==> config.mk <==
export PLATFORM = asap7
export DESIGN_NAME = multicycle_control_unit_flat
export DESIGN_NICKNAME = d
export VERILOG_FILES = /design/src/rtl/multicycle_control_unit_pkg.sv /design/src/rtl/multicycle_control_unit_if.sv /design/src/rtl/multicycle_control_unit_output_decode.sv /design/src/rtl/multicycle_control_unit.sv /design/src/flat_wrapper.sv
export SDC_FILE = /design/constraint.sdc
export NUM_CORES = 1
export LEC_CHECK = 0
export BUFFER_PORTS_ARGS = -buffer_cell BUFx2_ASAP7_75t_R
export CORE_AREA = 1.2 1.2 9.8 10
export CORNER = BC
export DETAILED_ROUTE_END_ITERATION = 7
export DIE_AREA = 0 0 11 11.2
export GPL_TIMING_DRIVEN = 0
export PLACE_DENSITY_LB_ADDON = 0.15
export SETUP_SLACK_MARGIN = 15.0
export SYNTH_ARGS = -nofsm -noshare
export SYNTH_HDL_FRONTEND = slang
export SYNTH_SLANG_ARGS = --single-unit
==> constraint.sdc <==
# times in ps, capacitances in fF
create_clock -name i_clk -period 278 [get_ports i_clk]
set_input_delay 55.6 -clock i_clk [delete_from_list [all_inputs] [get_ports i_clk]]
set_output_delay 55.6 -clock i_clk [all_outputs]
set_load 5 [all_outputs]
==> src/rtl/multicycle_control_unit_pkg.sv <==
// multicycle_control_unit_pkg: opcodes, ALU codes, mux encodings and FSM states shared by the controller files
package multicycle_control_unit_pkg;
    localparam logic [5:0] OP_R    = 6'b000000;
    localparam logic [5:0] OP_ADDI = 6'b001000;
    localparam logic [5:0] OP_SUBI = 6'b001010;
    localparam logic [5:0] OP_LW   = 6'b100011;
    localparam logic [5:0] OP_SW   = 6'b101011;
    localparam logic [5:0] OP_BEQ  = 6'b000010;
    localparam logic [5:0] OP_BNE  = 6'b000101;
    localparam logic [5:0] OP_J    = 6'b000001;
    localparam logic [5:0] ALU_ADD = 6'b011000;
    localparam logic [5:0] ALU_SUB = 6'b011001;
    localparam logic [1:0] SRC_B_REG    = 2'b00;
    localparam logic [1:0] SRC_B_FOUR   = 2'b01;
    localparam logic [1:0] SRC_B_IMM    = 2'b10;
    localparam logic [1:0] SRC_B_IMM_SH = 2'b11;
    localparam logic [1:0] PC_SRC_ALU    = 2'b00;
    localparam logic [1:0] PC_SRC_ALUOUT = 2'b01;
    localparam logic [1:0] PC_SRC_JUMP   = 2'b10;
    typedef enum logic [3:0] {
        FETCH, DECODE, EXEC_R, EXEC_I, MEM_ADDR, MEM_RD, MEM_WR,
        WB_R, WB_I, WB_MEM, BRANCH, JUMP, TRAP
    } state_t;
endpackage

==> src/rtl/multicycle_control_unit_if.sv <==
// multicycle_control_unit_if: memory handshake (master drives mem_req/mem_we/iord, slave drives mem_ready)
interface multicycle_control_unit_if;
    logic mem_req;
    logic mem_we;
    logic iord;
    logic mem_ready;
    modport master (output mem_req, mem_we, iord, input mem_ready);
    modport slave (input mem_req, mem_we, iord, output mem_ready);
endinterface

==> src/rtl/multicycle_control_unit_output_decode.sv <==
// mcu_output_decode: state + opcode + mem_ready -> control vector, all zero while rst_n is low
module mcu_output_decode
    import multicycle_control_unit_pkg::*;
#(
    parameter int OP_W            = 6,
    parameter int FUNCT_W         = 6,
    parameter int SHAMT_W         = 5,
    parameter int HALT_ON_ILLEGAL = 1
) (
    input  state_t             state,
    input  logic               rst_n,
    input  logic               mem_ready,
    input  logic [OP_W-1:0]    op,
    input  logic [FUNCT_W-1:0] funct,
    input  logic [SHAMT_W-1:0] amount,
    output logic               mem_req,
    output logic               mem_we,
    output logic               iord,
    output logic               ir_write,
    output logic               mdr_write,
    output logic               pc_write,
    output logic               pc_write_eq,
    output logic               pc_write_ne,
    output logic [1:0]         pc_src,
    output logic               alu_src_a,
    output logic [1:0]         alu_src_b,
    output logic [FUNCT_W-1:0] alu_control,
    output logic [SHAMT_W-1:0] shift_contr,
    output logic               reg_write,
    output logic               reg_dst,
    output logic               mem_to_reg,
    output logic               illegal
);
    always_comb begin
        mem_req     = 1'b0;
        mem_we      = 1'b0;
        iord        = 1'b0;
        ir_write    = 1'b0;
        mdr_write   = 1'b0;
        pc_write    = 1'b0;
        pc_write_eq = 1'b0;
        pc_write_ne = 1'b0;
        pc_src      = PC_SRC_ALU;
        alu_src_a   = 1'b0;
        alu_src_b   = SRC_B_REG;
        alu_control = FUNCT_W'(ALU_ADD);
        shift_contr = '0;
        reg_write   = 1'b0;
        reg_dst     = 1'b0;
        mem_to_reg  = 1'b0;
        illegal     = 1'b0;
        case (state)
            FETCH: begin
                mem_req   = 1'b1;
                alu_src_b = SRC_B_FOUR;
                ir_write  = mem_ready;
                pc_write  = mem_ready;
            end
            DECODE: alu_src_b = SRC_B_IMM_SH;
            EXEC_R: begin
                alu_src_a   = 1'b1;
                alu_control = funct;
                shift_contr = amount;
            end
            EXEC_I: begin
                alu_src_a   = 1'b1;
                alu_src_b   = SRC_B_IMM;
                alu_control = (op == OP_W'(OP_SUBI)) ? FUNCT_W'(ALU_SUB) : FUNCT_W'(ALU_ADD);
            end
            MEM_ADDR: begin
                alu_src_a = 1'b1;
                alu_src_b = SRC_B_IMM;
            end
            MEM_RD: begin
                mem_req   = 1'b1;
                iord      = 1'b1;
                mdr_write = mem_ready;
            end
            MEM_WR: begin
                mem_req = 1'b1;
                mem_we  = 1'b1;
                iord    = 1'b1;
            end
            WB_R: begin
                reg_write = 1'b1;
                reg_dst   = 1'b1;
            end
            WB_I: reg_write = 1'b1;
            WB_MEM: begin
                reg_write  = 1'b1;
                mem_to_reg = 1'b1;
            end
            BRANCH: begin
                alu_src_a   = 1'b1;
                alu_control = FUNCT_W'(ALU_SUB);
                pc_src      = PC_SRC_ALUOUT;
                pc_write_eq = (op == OP_W'(OP_BEQ));
                pc_write_ne = (op == OP_W'(OP_BNE));
            end
            JUMP: begin
                pc_write = 1'b1;
                pc_src   = PC_SRC_JUMP;
            end
            TRAP: begin
                illegal     = 1'b1;
                alu_control = (HALT_ON_ILLEGAL != 0) ? '0 : FUNCT_W'(ALU_ADD);
            end
            default: ;
        endcase
        if (!rst_n)
            {mem_req, mem_we, iord, ir_write, mdr_write, pc_write, pc_write_eq, pc_write_ne, pc_src,
             alu_src_a, alu_src_b, alu_control, shift_contr, reg_write, reg_dst, mem_to_reg, illegal} = '0;
    end
endmodule

==> src/rtl/multicycle_control_unit.sv <==
// multicycle_control_unit: fetch/decode/execute/memory/write-back controller with memory handshake (mem), retire counter and illegal-opcode trap
module multicycle_control_unit
    import multicycle_control_unit_pkg::*;
#(
    parameter int OP_W            = 6,
    parameter int FUNCT_W         = 6,
    parameter int SHAMT_W         = 5,
    parameter int CNT_W           = 32,
    parameter int HALT_ON_ILLEGAL = 1
) (
    input  logic                i_clk,
    input  logic                i_rst_n,
    input  logic [OP_W-1:0]     i_op,
    input  logic [FUNCT_W-1:0]  i_funct,
    input  logic [SHAMT_W-1:0]  i_amount,
    multicycle_control_unit_if.master mem,
    output logic                o_ir_write,
    output logic                o_mdr_write,
    output logic                o_pc_write,
    output logic                o_pc_write_eq,
    output logic                o_pc_write_ne,
    output logic [1:0]          o_pc_src,
    output logic                o_alu_src_a,
    output logic [1:0]          o_alu_src_b,
    output logic [FUNCT_W-1:0]  o_alu_control,
    output logic [SHAMT_W-1:0]  o_shift_contr,
    output logic                o_reg_write,
    output logic                o_reg_dst,
    output logic                o_mem_to_reg,
    output logic                o_illegal,
    output logic [CNT_W-1:0]    o_retired
);
    state_t state, state_nxt;
    logic   retire;

    always_ff @(posedge i_clk) begin
        if (!i_rst_n) begin
            state     <= FETCH;
            o_retired <= '0;
        end else begin
            state     <= state_nxt;
            o_retired <= o_retired + CNT_W'(retire);
        end
    end

    always_comb begin
        state_nxt = state;
        retire    = 1'b0;
        case (state)
            FETCH: state_nxt = mem.mem_ready ? DECODE : FETCH;
            DECODE: state_nxt = (i_op == OP_W'(OP_R)) ? EXEC_R :
                                (i_op == OP_W'(OP_ADDI) || i_op == OP_W'(OP_SUBI)) ? EXEC_I :
                                (i_op == OP_W'(OP_LW) || i_op == OP_W'(OP_SW)) ? MEM_ADDR :
                                (i_op == OP_W'(OP_BEQ) || i_op == OP_W'(OP_BNE)) ? BRANCH :
                                (i_op == OP_W'(OP_J)) ? JUMP : TRAP;
            EXEC_R: state_nxt = WB_R;
            EXEC_I: state_nxt = WB_I;
            MEM_ADDR: state_nxt = (i_op == OP_W'(OP_LW)) ? MEM_RD : MEM_WR;
            MEM_RD: state_nxt = mem.mem_ready ? WB_MEM : MEM_RD;
            MEM_WR: begin
                retire    = mem.mem_ready;
                state_nxt = mem.mem_ready ? FETCH : MEM_WR;
            end
            WB_R, WB_I, WB_MEM, BRANCH, JUMP: begin
                retire    = 1'b1;
                state_nxt = FETCH;
            end
            TRAP: state_nxt = (HALT_ON_ILLEGAL != 0) ? TRAP : FETCH;
            default: state_nxt = FETCH;
        endcase
    end

    mcu_output_decode #(
        .OP_W(OP_W), .FUNCT_W(FUNCT_W), .SHAMT_W(SHAMT_W), .HALT_ON_ILLEGAL(HALT_ON_ILLEGAL)
    ) u_decode (
        .state(state),
        .rst_n(i_rst_n),
        .mem_ready(mem.mem_ready),
        .op(i_op),
        .funct(i_funct),
        .amount(i_amount),
        .mem_req(mem.mem_req),
        .mem_we(mem.mem_we),
        .iord(mem.iord),
        .ir_write(o_ir_write),
        .mdr_write(o_mdr_write),
        .pc_write(o_pc_write),
        .pc_write_eq(o_pc_write_eq),
        .pc_write_ne(o_pc_write_ne),
        .pc_src(o_pc_src),
        .alu_src_a(o_alu_src_a),
        .alu_src_b(o_alu_src_b),
        .alu_control(o_alu_control),
        .shift_contr(o_shift_contr),
        .reg_write(o_reg_write),
        .reg_dst(o_reg_dst),
        .mem_to_reg(o_mem_to_reg),
        .illegal(o_illegal)
    );
endmodule
==> src/flat_wrapper.sv <==
// flat-port wrapper written by rule: the top's interface ports become plain ports
module multicycle_control_unit_flat import multicycle_control_unit_pkg::*;
#(
    parameter int OP_W            = 6,
    parameter int FUNCT_W         = 6,
    parameter int SHAMT_W         = 5,
    parameter int CNT_W           = 32,
    parameter int HALT_ON_ILLEGAL = 1
)
  (i_clk, i_rst_n, i_op, i_funct, i_amount, o_ir_write, o_mdr_write, o_pc_write, o_pc_write_eq, o_pc_write_ne, o_pc_src, o_alu_src_a, o_alu_src_b, o_alu_control, o_shift_contr, o_reg_write, o_reg_dst, o_mem_to_reg, o_illegal, o_retired, mem_mem_req, mem_mem_we, mem_iord, mem_mem_ready);
  multicycle_control_unit_if mem_i ();
  input  logic i_clk;
  input  logic i_rst_n;
  input  logic [OP_W-1:0] i_op;
  input  logic [FUNCT_W-1:0] i_funct;
  input  logic [SHAMT_W-1:0] i_amount;
  output logic o_ir_write;
  output logic o_mdr_write;
  output logic o_pc_write;
  output logic o_pc_write_eq;
  output logic o_pc_write_ne;
  output logic [1:0] o_pc_src;
  output logic o_alu_src_a;
  output logic [1:0] o_alu_src_b;
  output logic [FUNCT_W-1:0] o_alu_control;
  output logic [SHAMT_W-1:0] o_shift_contr;
  output logic o_reg_write;
  output logic o_reg_dst;
  output logic o_mem_to_reg;
  output logic o_illegal;
  output logic [CNT_W-1:0] o_retired;
  output wire logic [$bits(mem_i.mem_req)-1:0] mem_mem_req;
  output wire logic [$bits(mem_i.mem_we)-1:0] mem_mem_we;
  output wire logic [$bits(mem_i.iord)-1:0] mem_iord;
  input wire logic [$bits(mem_i.mem_ready)-1:0] mem_mem_ready;
  assign mem_mem_req = mem_i.mem_req;
  assign mem_mem_we = mem_i.mem_we;
  assign mem_iord = mem_i.iord;
  assign mem_i.mem_ready = mem_mem_ready;
  multicycle_control_unit #(.OP_W(OP_W), .FUNCT_W(FUNCT_W), .SHAMT_W(SHAMT_W), .CNT_W(CNT_W), .HALT_ON_ILLEGAL(HALT_ON_ILLEGAL)) u_core (.i_clk(i_clk), .i_rst_n(i_rst_n), .i_op(i_op), .i_funct(i_funct), .i_amount(i_amount), .mem(mem_i), .o_ir_write(o_ir_write), .o_mdr_write(o_mdr_write), .o_pc_write(o_pc_write), .o_pc_write_eq(o_pc_write_eq), .o_pc_write_ne(o_pc_write_ne), .o_pc_src(o_pc_src), .o_alu_src_a(o_alu_src_a), .o_alu_src_b(o_alu_src_b), .o_alu_control(o_alu_control), .o_shift_contr(o_shift_contr), .o_reg_write(o_reg_write), .o_reg_dst(o_reg_dst), .o_mem_to_reg(o_mem_to_reg), .o_illegal(o_illegal), .o_retired(o_retired));
endmodule
==> results.md, run 1 <==
- The flow ran to the end, and the final reports show no timing, DRC or antenna violations.
- Clock tree synthesis selected as its root buffer the cell BUFx2_ASAP7_75t_R.
- The CTS tree is done.
- The slew at the pin closest to its max-slew limit is 64.5 ps.
- The data arrival time of the critical path is 204 ps.
- The total stage count of the critical path is 5.
- The number of top-level design ports is 80.
- The number of endpoints failing setup at the final stage is 0.
- The row count is 32.
- The library cell occupying the most area in the post-synthesis netlist is DFFHQNx1_ASAP7_75t_R.
- For this run, the top clock speed supported by timing is 3.85 GHz.
- The number of inserted filler cells in the final layout is approximately 450.
- The die covers between 100 and 150 sq um.
- Detailed routing inserted a total of 3596 vias.
- The worst hold path belongs to the class flop to flop.
- The largest individual stage delay along the critical path comes from the cell DFFHQNx1_ASAP7_75t_R.
- The reg-to-reg critical path endpoint is u_core.o_retired[21].
- Counting along the longest clock path gives a buffer depth of 2.
- The switching part of the total power is 38.1%.
- The largest single stage delay on the critical path is 48 ps.
- Relative to the synthesized area, the layout overhead comes to 23.7%.
- At the end of the flow, the number of nets in the layout was 458.
- The first detailed-routing pass ran for 4 iterations.
- The clock buffer count from CTS is 5.
- The tool flagged a number of max-cap violations equal to 0.
- After detailed routing, the average wire length per cell comes to 1.91 um.
- The total global routing track utilization is 9.33%.
- The total count of max-transition violations in the final report is 0.
- Grouping stages by cell kind, the critical path spends the most delay in simple AND/OR/NAND/NOR gates.
- The cell count after placement is 491.
- In this run, distinct cell masters in the synthesized netlist total 27.
- Data on the critical path is required at its endpoint by 222 ps.
- Setup repair after global routing could not meet its margin everywhere.
- The worst setup slack for register-to-register paths is 47 ps.
- Walking the worst path, the cells encountered are BUFx2 -> NOR2x1 -> AND5x1 -> OA21x2 -> BUFx2.
- The total of warnings raised by yosys is 1.
- The count of buffer and inverter cells on the critical path is 2.
- After global routing the overflow that remains totals 0.
- Counting I/O delays and the setup requirement, the final critical path takes 260 ps.
- The worst IR drop on VDD is about 3.9 mV.
- The count of nets left with antenna violations once routing finished came out at 0.
- In the post-synthesis netlist, the biggest area contributors are DFFHQNx1_ASAP7_75t_R (27%), AO21x1_ASAP7_75t_R (8.0%), AND2x2_ASAP7_75t_R (7.6%).
- The switching power total is 0.000250 W.
- The number of storage elements in the synthesis netlist is 36.
- The count of H-tree levels built during CTS is 2.
- The number of hold violations in the final report was 0.
- Measured along the y axis, the die boundary spans 11.2 um.
- In the final layout, the share of cells above drive strength 1 is between 40% and 50%.
- The critical path endpoint category is a primary output.
- Counting every sink on the clock net gives 36.
- Summing the sequential cell areas from Yosys gives between 20% and 30% of the chip area.
- The DRC violations left is 0.
- The maximum number of pins on one net before global-route repair is 12.
- The initial utilization of the core area, before any placement, comes to 51.8%.
- The combinational share of power is 48.5%.
- The number of global-route vias before repair is 3345.
- The critical path starts at u_core.state[1].
- The post-synthesis cell count is 350.
- The clock arrives with about 4.1 ps of skew.
- The core region is 73.7 sq um.
- The clock group share of total power is between 15 and 20%.
- In this run the tool buffered the top-level ports with slightly below 80 buffer cells.
- The finished layout holds between 500 and 600 standard cells, fillers aside.
- The antenna diode count is 0.
- Among the stages of the critical path, the cell type that occurs most often is BUFx2_ASAP7_75t_R.
- The launch instance of the worst register-to-register path is u_core.o_retired[9].
- For the worst flop-to-flop path, the logic depth is 6.
- The average size of a mapped cell is 0.109 sq um.
- The number of nets produced by synthesis is between 300 and 400.
- The share of synthesized area in the top cell type comes to 27.5%.
- The sum of negative setup slack is 0 ps.
- For this block, the routed nets add up to 963 um of wire.
- The worst slew slack as a fraction of its limit is 79.8%.
- Once detailed placement completed, the half-perimeter wirelength came to slightly above 700 um.
- Clock-pin slew was measured on the worst setup and hold paths at 24 ps.
- The initial DRC count is 94.
- Along the worst hold path, the cell count comes to 1.
- The wire length of the first global-routing pass is 1520 um.
- The global placement routability congestion is 0.577.
- The horizontal die dimension is 11 um.
- The class of the most critical setup path is flop to primary output.
- After layout, the worst path uses 93.4% of the clock period.
- The power density normalized to cell area is 13900 mW/mm^2.
- The critical path ends at o_alu_control[0].
- The launching element type of the critical path is a flop.
- The clock latency reported for the late side of the worst-skew pair is 40 ps.
- Of all nets on the critical path, the largest fanout is 10.
- The standby leakage power is approximately 32 nW.
- Of the total power, registers draw 34.1%.
- Cell internal power was estimated by the tool at 0.000406 W.
- In the routed layout, each cell is associated on average with a via count of slightly above 7.
- The cell area that synthesis handed to floorplanning was about 38 sq um.
kinds of logic (layout without fill, tap and decap cells):
family                    count (synthesis)  count (layout)  synth area share [%]
AOI/OAI and AO/OA                        68              68                  18.2
and+or+nand+nor                         172             172                  43.2
DFF                                      36              36                  27.5
buffers and inverters                    72             161                  10.3
xor gates and xnor gates                  2               2                 0.839
flip-flops by register name, summed over array words and instances (netlist names):
| register | cells |
|---|---|
| u_core.state | 4 |
| u_core.o_retired | 32 |
power by group through the flow:
stage                     combinational, W  clock [W]  sequential (W)
after detailed placement          0.000281          0        0.000228
after floorplan                   0.000229          0        0.000228
after global routing              0.000328   0.000120        0.000224
after CTS                         0.000294   0.000114        0.000221
final                             0.000318   0.000114        0.000224
after global placement            0.000280          0        0.000228
cell type report:
cell class / count / area, sq um / share of cell area (%)
multi-input cells: 242 / 24.0 / 50.7
flip-flops and latches: 36 / 10.5 / 22.2
repair buffers: 81 / 6.04 / 12.8
inverters: 49 / 2.22 / 4.69
plain buffers: 23 / 2.00 / 4.23
well taps: 64 / 1.87 / 3.95
clock buffers: 7 / 0.598 / 1.26
clock inverters: 1 / 0.0729 / 0.154
cell usage after synthesis:
master / count
INVx1_ASAP7_75t_R: 49
DFFHQNx1_ASAP7_75t_R: 36
AO21x1_ASAP7_75t_R: 35
AND2x2_ASAP7_75t_R: 33
AND3x1_ASAP7_75t_R: 28
OR3x1_ASAP7_75t_R: 22
NOR2x1_ASAP7_75t_R: 21
BUFx2_ASAP7_75t_R: 20
AND5x1_ASAP7_75t_R: 19
OA21x2_ASAP7_75t_R: 15
OR4x1_ASAP7_75t_R: 15
OR5x1_ASAP7_75t_R: 9
NAND2x1_ASAP7_75t_R: 8
OR2x2_ASAP7_75t_R: 7
AND4x1_ASAP7_75t_R: 5
OAI21x1_ASAP7_75t_R: 5
AO32x1_ASAP7_75t_R: 4
OA211x2_ASAP7_75t_R: 4
NAND3x1_ASAP7_75t_R: 3
AOI21x1_ASAP7_75t_R: 2
BUFx3_ASAP7_75t_R: 2
NOR3x1_ASAP7_75t_R: 2
XNOR2x2_ASAP7_75t_R: 2
AO31x2_ASAP7_75t_R: 1
AOI211x1_ASAP7_75t_R: 1
AOI221x1_ASAP7_75t_R: 1
BUFx6f_ASAP7_75t_R: 1
layout by cell type (no fill, tap or decap), types with 2 or more instances in the layout:
cell,synthesis,routed
BUFx3_ASAP7_75t_R,2,6
AOI21x1_ASAP7_75t_R,2,2
OR5x1_ASAP7_75t_R,9,9
INVx3_ASAP7_75t_R,0,2
OR2x2_ASAP7_75t_R,7,7
BUFx6f_ASAP7_75t_R,1,5
AND4x1_ASAP7_75t_R,5,5
OA211x2_ASAP7_75t_R,4,4
DFFHQNx1_ASAP7_75t_R,36,36
AND2x4_ASAP7_75t_R,0,2
BUFx2_ASAP7_75t_R,20,98
AND2x2_ASAP7_75t_R,33,31
INVx1_ASAP7_75t_R,49,45
INVx2_ASAP7_75t_R,0,3
AND3x1_ASAP7_75t_R,28,27
AO32x1_ASAP7_75t_R,4,4
AND5x1_ASAP7_75t_R,19,19
NOR3x1_ASAP7_75t_R,2,2
NAND2x1_ASAP7_75t_R,8,7
BUFx4f_ASAP7_75t_R,0,2
NAND3x1_ASAP7_75t_R,3,3
OR4x1_ASAP7_75t_R,15,15
AO21x1_ASAP7_75t_R,35,35
OR3x1_ASAP7_75t_R,22,22
OA21x2_ASAP7_75t_R,15,15
OAI21x1_ASAP7_75t_R,5,5
NOR2x1_ASAP7_75t_R,21,21
XNOR2x2_ASAP7_75t_R,2,2
how the worst min path moves through the flow:
stage / start / endpoint / slack (ps)
6_report: u_core.o_retired[7] / u_core.o_retired[7] / 42
5_1_grt: u_core.o_retired[7] / u_core.o_retired[7] / 43
4_1_cts: u_core.o_retired[7] / u_core.o_retired[7] / 42
3_5_place_dp: u_core.o_retired[7] / u_core.o_retired[7] / 41
3_3_place_gp: u_core.o_retired[7] / u_core.o_retired[7] / 41
2_1_floorplan: u_core.o_retired[7] / u_core.o_retired[7] / 39
routing by layer:
layer	vias to the layer above	routed length (um)	track usage [%]
M7	-	0	0
M6	0	0	0
M5	0	46	2.86
M4	52	102	3.23
M3	278	484	20.2
M2	1850	329	18.7
M1	1416	-	-
what timing repair did:
action | CTS | global route
hold buffers | 0 | 0
endpoints found under the setup margin | 4 | 14
setup buffers | 1 | 3
resized for setup | 7 | 9
metrics by stage:
stage	power, W	hold WS [ps]	setup WS (ps)	utilization (%)	area, sq um
6_report	0.000655	42.0	18.5	64.1	47.3
2_1_floorplan	0.000457	39.2	50.7	-	38.2
5_1_grt	0.000673	43.3	13.9	64.1	47.3
3_3_place_gp	0.000509	40.7	40.0	62.0	45.7
4_1_cts	0.000629	42.2	15.9	63.3	46.6
3_5_place_dp	0.000509	41.1	40.0	62.0	45.7
Note: power is estimated with default switching activity, not from simulation.
==> inputs of run 2 (changes only) <==
- CORE_AREA: 1.2 1.2 9.8 10 -> 1.2 1.2 9.7 9.9
- CTS_BUF_LIST: unset -> BUFx4_ASAP7_75t_R
- DIE_AREA: 0 0 11 11.2 -> 0 0 10.9 11.1
==> run 2 against run 1 <==
Sequential power about the same. Largest power group unchanged. Via count fell by 2.1%. First-iteration DRC count fell by 45%. Combinational power down 4%. Largest cell class unchanged.
==> results.md, run 2 (synthesized netlist as in run 1, its figures left out) <==
- The flow ran to the end, and the final reports show no timing, DRC or antenna violations.
- The quantity of hold-fixing buffers added after cts was 0 (unchanged).
- The class of the tightest hold or removal check is flop to flop.
- The number of port buffers was 77 (unchanged).
- The placeable core region is 70.5 sq um (-4.4%).
- The number of vias per cell after detailed routing was 7.07 (-1.1%).
- The horizontal die dimension was 10.9 um (-0.91%).
- The maximum count of clock buffers along a single path is 2 (unchanged).
- Walking the worst path, the cells encountered are BUFx6f -> INVx3 -> AND2x4 -> OA211x2 -> BUFx2 -> AO21x1 -> BUFx2.
- The worst setup slack for register-to-register paths is 50 ps (+4 ps).
- The power density normalized to cell area is 13800 mW/mm^2 (-0.63%).
- The global placement routability congestion is 0.561 (-2.7%).
- The register name with the most flops is u_core.o_retired.
- The time the final worst path needs with I/O delays and setup is 258 ps (-1.69 ps).
- The layout net count is 456 (-0.44%).
- The DRC violations left came to 0 (unchanged).
- The worst setup path is of the flop to primary output kind.
- The critical path endpoint category is a primary output.
- TritonCTS built the clock tree.
- The maximum net fanout on the critical path came to 9 (-1).
- The number of hold violations in the final report was 0 (unchanged).
- The initial standard-cell utilization of the core came to 54.2% (+2.4 points).
- The number of top-level design ports is 80 (unchanged).
- The clock input transition at the sequential cells of the worst setup and hold paths was 16 ps (-9 ps).
- The standard cell area after detailed placement is 45.6 sq um (-0.13%).
- The final wirelength is 952 um (-1.1%).
- The total global routing track utilization is 9.55% (+0.22 points).
- The length of the first detailed-routing pass in iterations is 4 (unchanged).
- The maximum single-stage delay on the critical path is 40 ps (-9 ps).
- The max-cap violation count is 0 (unchanged).
- The final worst clock skew is 2.49 ps (-1.60 ps).
- The chip height was 11.1 um (-0.89%).
- The maximum frequency from static timing analysis is 3.88 GHz (+0.65%).
- The number of vias in the routed layout is 3522 (-2.1%).
- The total congestion overflow is 0 (unchanged).
- The number of routed nets with antenna violations is 0 (unchanged).
- The count of H-tree levels built during CTS is 2 (unchanged).
- The slew at the pin closest to its max-slew limit came to 60.7 ps (-3.86 ps).
- The clock latency reported for the late side of the worst-skew pair is 41 ps (+2 ps).
- The total die area came to 121 sq um (-1.8%).
- The largest registers in the layout are u_core.o_retired x32, u_core.state x4.
- The number of global-route vias before repair is 3303 (-1.3%).
- The fraction of layout instances using a drive strength above 1 is 40.4% (-0.64 points).
- The maximum number of pins on one net before global-route repair was 11 (-1).
- The wire length of the first global-routing pass is 1540 um (+1.2%).
- The worst path required time was 222 ps (about the same).
- The per-cell routed wire length is 1.91 um (-0.15%).
- The data arrival time of the critical path came to 202 ps (-2 ps).
- The standby leakage power is 31.5 nW (-1.7%).
- Setup repair after global routing could not meet its margin everywhere.
- The hold slack is 41.2 ps (-0.779 ps).
- The number of endpoints failing setup at the final stage was 0 (unchanged).
- The layout overhead on the synthesized area is 22.6%.
- The worst slew slack as a fraction of its limit is 81.0% (+1.2 points).
- The number of flip-flops under the largest register name is 32 (unchanged).
- The most numerous cell type found on the critical path is BUFx2_ASAP7_75t_R.
- The library cells used most frequently in the layout, excluding fill and tap cells, are BUFx2_ASAP7_75t_R (93), INVx1_ASAP7_75t_R (45), DFFHQNx1_ASAP7_75t_R (36), AO21x1_ASAP7_75t_R (35), AND2x2_ASAP7_75t_R (31).
- The row count is 31 (-3.1%).
- The clock buffer count from CTS is 5 (unchanged).
- The post-route cell area is 46.9 sq um (-0.86%).
- The worst setup path is launched from a flop.
- The HPWL reported at the end of detailed placement was 715 um (-1.2%).
- The cell at the slowest stage of the critical path is DFFHQNx1_ASAP7_75t_R.
- The total count of max-transition violations in the final report is 0 (unchanged).
- The root buffer selected by CTS is BUFx4_ASAP7_75t_R.
- The sum of negative setup slack is 0 ps (unchanged).
- The library cell used most frequently in the layout, excluding fill and tap cells, is BUFx2_ASAP7_75t_R.
- The clock sink count is 36 (unchanged).
- The worst IR drop on VDD is 4.53 mV (+15%).
- The initial DRC count is 52 (-45%).
- The antenna diode count was 0 (unchanged).
- The final critical-path share of the clock period came to 92.8% (-0.61 points).
- The utilization after layout was 66.5% (+2.3 points).
[run 2: cell types whose count changed in the layout (fill, tap and decap cells not counted), moves of 2 or more]
cell,delta
BUFx4f_ASAP7_75t_R,-2
BUFx2_ASAP7_75t_R,-5
BUFx4_ASAP7_75t_R,+6
BUFx6f_ASAP7_75t_R,-2
[run 2: critical path, delay by kind of cell, from the launching register on]
family / cells / cell delay, ps
buffers and inverters: 4 / 61
AOI/OAI and AO/OA: 2 / 38
and+or+nand+nor: 1 / 20
DFF: 1 / 40
[run 2: what timing repair did]
item,in CTS,in global routing
gates resized for setup,5,9
cloned,0,0
pin swaps,0,0
setup buffers,1,1
endpoints found under the setup margin,2,16
[run 2: layout make-up]
| cell class | instances | area, sq um |
|---|---|---|
| multi-input cells | 242 | 23.9 |
| fillers | 424 | 23.6 |
| flip-flops and latches | 36 | 10.5 |
| repair buffers | 79 | 5.79 |
| inverters | 49 | 2.22 |
| plain buffers | 23 | 1.95 |
| well taps | 62 | 1.81 |
| clock buffers | 6 | 0.612 |
| clock inverters | 1 | 0.0583 |
[run 2: routing by layer]
layer  vias to the layer above  global-route usage (%)  share of wire, %  wire (um)
M1                        1411                       -                 -          -
M2                        1826                    19.6                36        338
M3                         238                    20.0                49        465
M4                          47                    3.82                12        111
M5                           0                    2.65               3.8         36
M6                           0                       0                 0          0
M7                           -                       0                 0          0
[run 2: power breakdown]
part | total [W] | internal, W | switching (W)
clock | 0.000118 | 0.0000528 | 0.0000653
sequential | 0.000223 | 0.000214 | 0.00000971
combinational | 0.000304 | 0.000139 | 0.000165
[run 2: worst paths after layout]
check,from,cells after the start,endpoint
hold / removal,u_core.o_retired[7],1,u_core.o_retired[7]
setup / recovery,u_core.state[0],7,mem_mem_req
hold reg to reg,u_core.o_retired[7],1,u_core.o_retired[7]
setup reg to reg,u_core.o_retired[9],6,u_core.o_retired[21]
[run 2: metrics by stage]
stage	std cells	setup WS (ps)	power [W]
2_1_floorplan	350	50.7	0.000457
3_3_place_gp	489	39.8	0.000508
3_5_place_dp	489	40.3	0.000509
4_1_cts	497	15.5	0.000631
5_1_grt	498	13.7	0.000664
6_report	498	20.2	0.000646
==> inputs of run 3 (changes only) <==
- CELL_PAD_IN_SITES_DETAIL_PLACEMENT: unset -> 1
- CELL_PAD_IN_SITES_GLOBAL_PLACEMENT: unset -> 1
- CORE_AREA: 1.2 1.2 9.7 9.9 -> 1.2 1.2 11 11.2
- DIE_AREA: 0 0 10.9 11.1 -> 0 0 12.2 12.4
==> run 3 against run 2 <==
Flip-flop and latch count stayed put. Global-route usage is 0.92 points lower. Core utilization is 17 points lower. Routed wire length is 13% higher. Register-to-register slack worse by 3 ps. Power is 0.39% lower.
==> results.md, run 3 (synthesized netlist as in run 1, its figures left out) <==
- The clock sink count is 36 (unchanged).
- The wire length of the first global-routing pass was 1710 um (+11%).
- The fraction of layout instances using a drive strength above 1 is 40.1% (-0.27 points).
- The critical path endpoint category is a primary output.
- The number of hold violations in the final report is 0 (unchanged).
- The worst IR drop on VDD is 4.05 mV (-11%).
- The number of flip-flops under the largest register name is 32 (unchanged).
- The standard cell area after detailed placement is 45.9 sq um (+0.64%).
- In the final layout, the registers with the most flip-flops are u_core.o_retired x32, u_core.state x4.
- The number of routed nets with antenna violations is 0 (unchanged).
- The total count of max-transition violations in the final report was 0 (unchanged).
- The worst slew slack as a fraction of its limit is 79.7% (-1.3 points).
- The cell count after placement is 499 (+2.0%).
- In the layout the commonest cells are BUFx2_ASAP7_75t_R (94), INVx1_ASAP7_75t_R (46), DFFHQNx1_ASAP7_75t_R (36), AO21x1_ASAP7_75t_R (35), AND2x2_ASAP7_75t_R (31).
- The max-cap violation count is 0 (unchanged).
- The final worst clock skew came to 3.66 ps (+1.17 ps).
- The number of top-level design ports came to 80 (unchanged).
- The root buffer selected by CTS is BUFx4_ASAP7_75t_R.
- The area growth from synthesis to layout is 23.2%.
- The worst path required time was 222 ps (about the same).
- The clock latency reported for the late side of the worst-skew pair is 42 ps (about the same).
- The worst setup path is launched from a flop.
- The number of port buffers came to 77 (unchanged).
- The number of vias per cell after detailed routing was 7.18 (+1.5%).
- The number of endpoints failing setup at the final stage was 0 (unchanged).
- The antenna diode count is 0 (unchanged).
- The horizontal die dimension is 12.2 um (+12%).
- The global placement routability congestion is 0.561 (about the same).
- The placeable core region is 94.5 sq um (+34%).
- The number of vias in the routed layout is 3633 (+3.2%).
- The total global routing track utilization is 8.63% (-0.92 points).
- The data arrival time of the critical path is 203 ps (about the same).
- The sum of negative setup slack is 0 ps (unchanged).
- The maximum frequency from static timing analysis is 3.87 GHz (-0.32%).
- The per-cell routed wire length is 2.13 um (+11%).
- The total die area is 151 sq um (+25%).
- The time the final worst path needs with I/O delays and setup was 259 ps (+0.833 ps).
- The length of the first detailed-routing pass in iterations is 4 (unchanged).
- More flip-flops sit in one register than any other, and that register is u_core.o_retired.
- The post-route cell area is 47.1 sq um (+0.44%).
- The power density normalized to cell area was 13700 mW/mm^2 (-0.82%).
- The number of global-route vias before repair is 3418 (+3.5%).
- The final critical-path share of the clock period is 93.1% (+0.30 points).
- TritonCTS built the clock tree.
- The final wirelength is 1080 um (+13%).
- The class of the most critical setup path is flop to primary output.
- The quantity of hold-fixing buffers added after cts was 0 (unchanged).
- The buffers inserted during post-CTS setup optimization is 0 (-1).
- The clock buffer count from CTS is 5 (unchanged).
- The run finished with clean final reports.
- The maximum number of pins on one net before global-route repair is 11 (unchanged).
- The min-delay analysis places its worst path in the category flop to flop.
- The post-route non-filler standard cell count is 506 (+1.6%).
- The initial standard-cell utilization of the core is 40.4% (-14 points).
- The row count is 36 (+16%).
- The HPWL reported at the end of detailed placement is 826 um (+16%).
- The DRC violations left is 0 (unchanged).
- Setup repair after global routing could not meet its margin everywhere.
- The total congestion overflow is 0 (unchanged).
- The count of H-tree levels built during CTS was 2 (unchanged).
- The layout net count is 454 (-0.44%).
- The slew at the pin closest to its max-slew limit came to 64.8 ps (+4.15 ps).
- The library cell used most frequently in the layout, excluding fill and tap cells, is BUFx2_ASAP7_75t_R.
- The initial DRC count is 56 (+7.7%).
- The maximum count of clock buffers along a single path is 2 (unchanged).
- The maximum net fanout on the critical path is 10 (+1).
- The standby leakage power is 31.4 nW (-0.21%).
- The chip height came to 12.4 um (+12%).
- The clock input transition at the sequential cells of the worst setup and hold paths was 15 ps (about the same).
run 3: final timing paths:
check,end,slack (ps),cells past startpoint,start
hold / removal,u_core.o_retired[7],42,1,u_core.o_retired[7]
hold reg to reg,u_core.o_retired[7],42,1,u_core.o_retired[7]
setup / recovery,o_alu_control[0],19,5,u_core.state[1]
setup reg to reg,u_core.o_retired[21],48,6,u_core.o_retired[9]
run 3: worst max-delay path, cell delays in order, from the launching register on:
cell and delay (ps):
DFFHQNx1_ASAP7_75t_R 45, BUFx2_ASAP7_75t_R 29, NOR2x1_ASAP7_75t_R 19, AND5x1_ASAP7_75t_R 31
OA21x2_ASAP7_75t_R 17, BUFx2_ASAP7_75t_R 19
run 3: where the power goes:
part           internal [W]  total [W]  switching [W]
sequential         0.000214   0.000224      0.0000101
combinational      0.000136   0.000300       0.000164
clock             0.0000528   0.000119      0.0000664
total              0.000402   0.000643       0.000241
run 3: per-stage QoR:
stage                     worst slack [ps]  util [%]  total power (W)  hold WS, ps
final                                 19.3      49.8         0.000643         41.6
after CTS                             15.2      49.5         0.000632         41.9
after floorplan                       50.7         -         0.000457         39.2
after global routing                  12.8      49.8         0.000664         43.8
after detailed placement              39.5      48.6         0.000511         41.3
after global placement                38.9      48.6         0.000509         41.3
run 3: final cells by class:
type / instances / area [sq um]
tap: 72 / 2.10
timing repair buffer: 77 / 5.61
clock inverter: 1 / 0.0583
sequential: 36 / 10.5
clock buffer: 6 / 0.612
inverter: 49 / 2.20
buffer: 23 / 2.00
fill: 729 / 47.4
multi-input combinational: 242 / 24.0
run 3: metal layers:
metal	track usage (%)	routed length, um	part of all wire (%)
M5	2.31	41	3.8
M2	20.7	454	42
M7	0	0	0
M6	0	0	0
M4	2.31	79	7.3
M3	16.7	502	47
run 3: repair_timing:
action,in CTS,in global routing
pin swaps,0,0
gates resized for setup,6,8
endpoints found under the setup margin,5,5
hold endpoints to repair,0,0
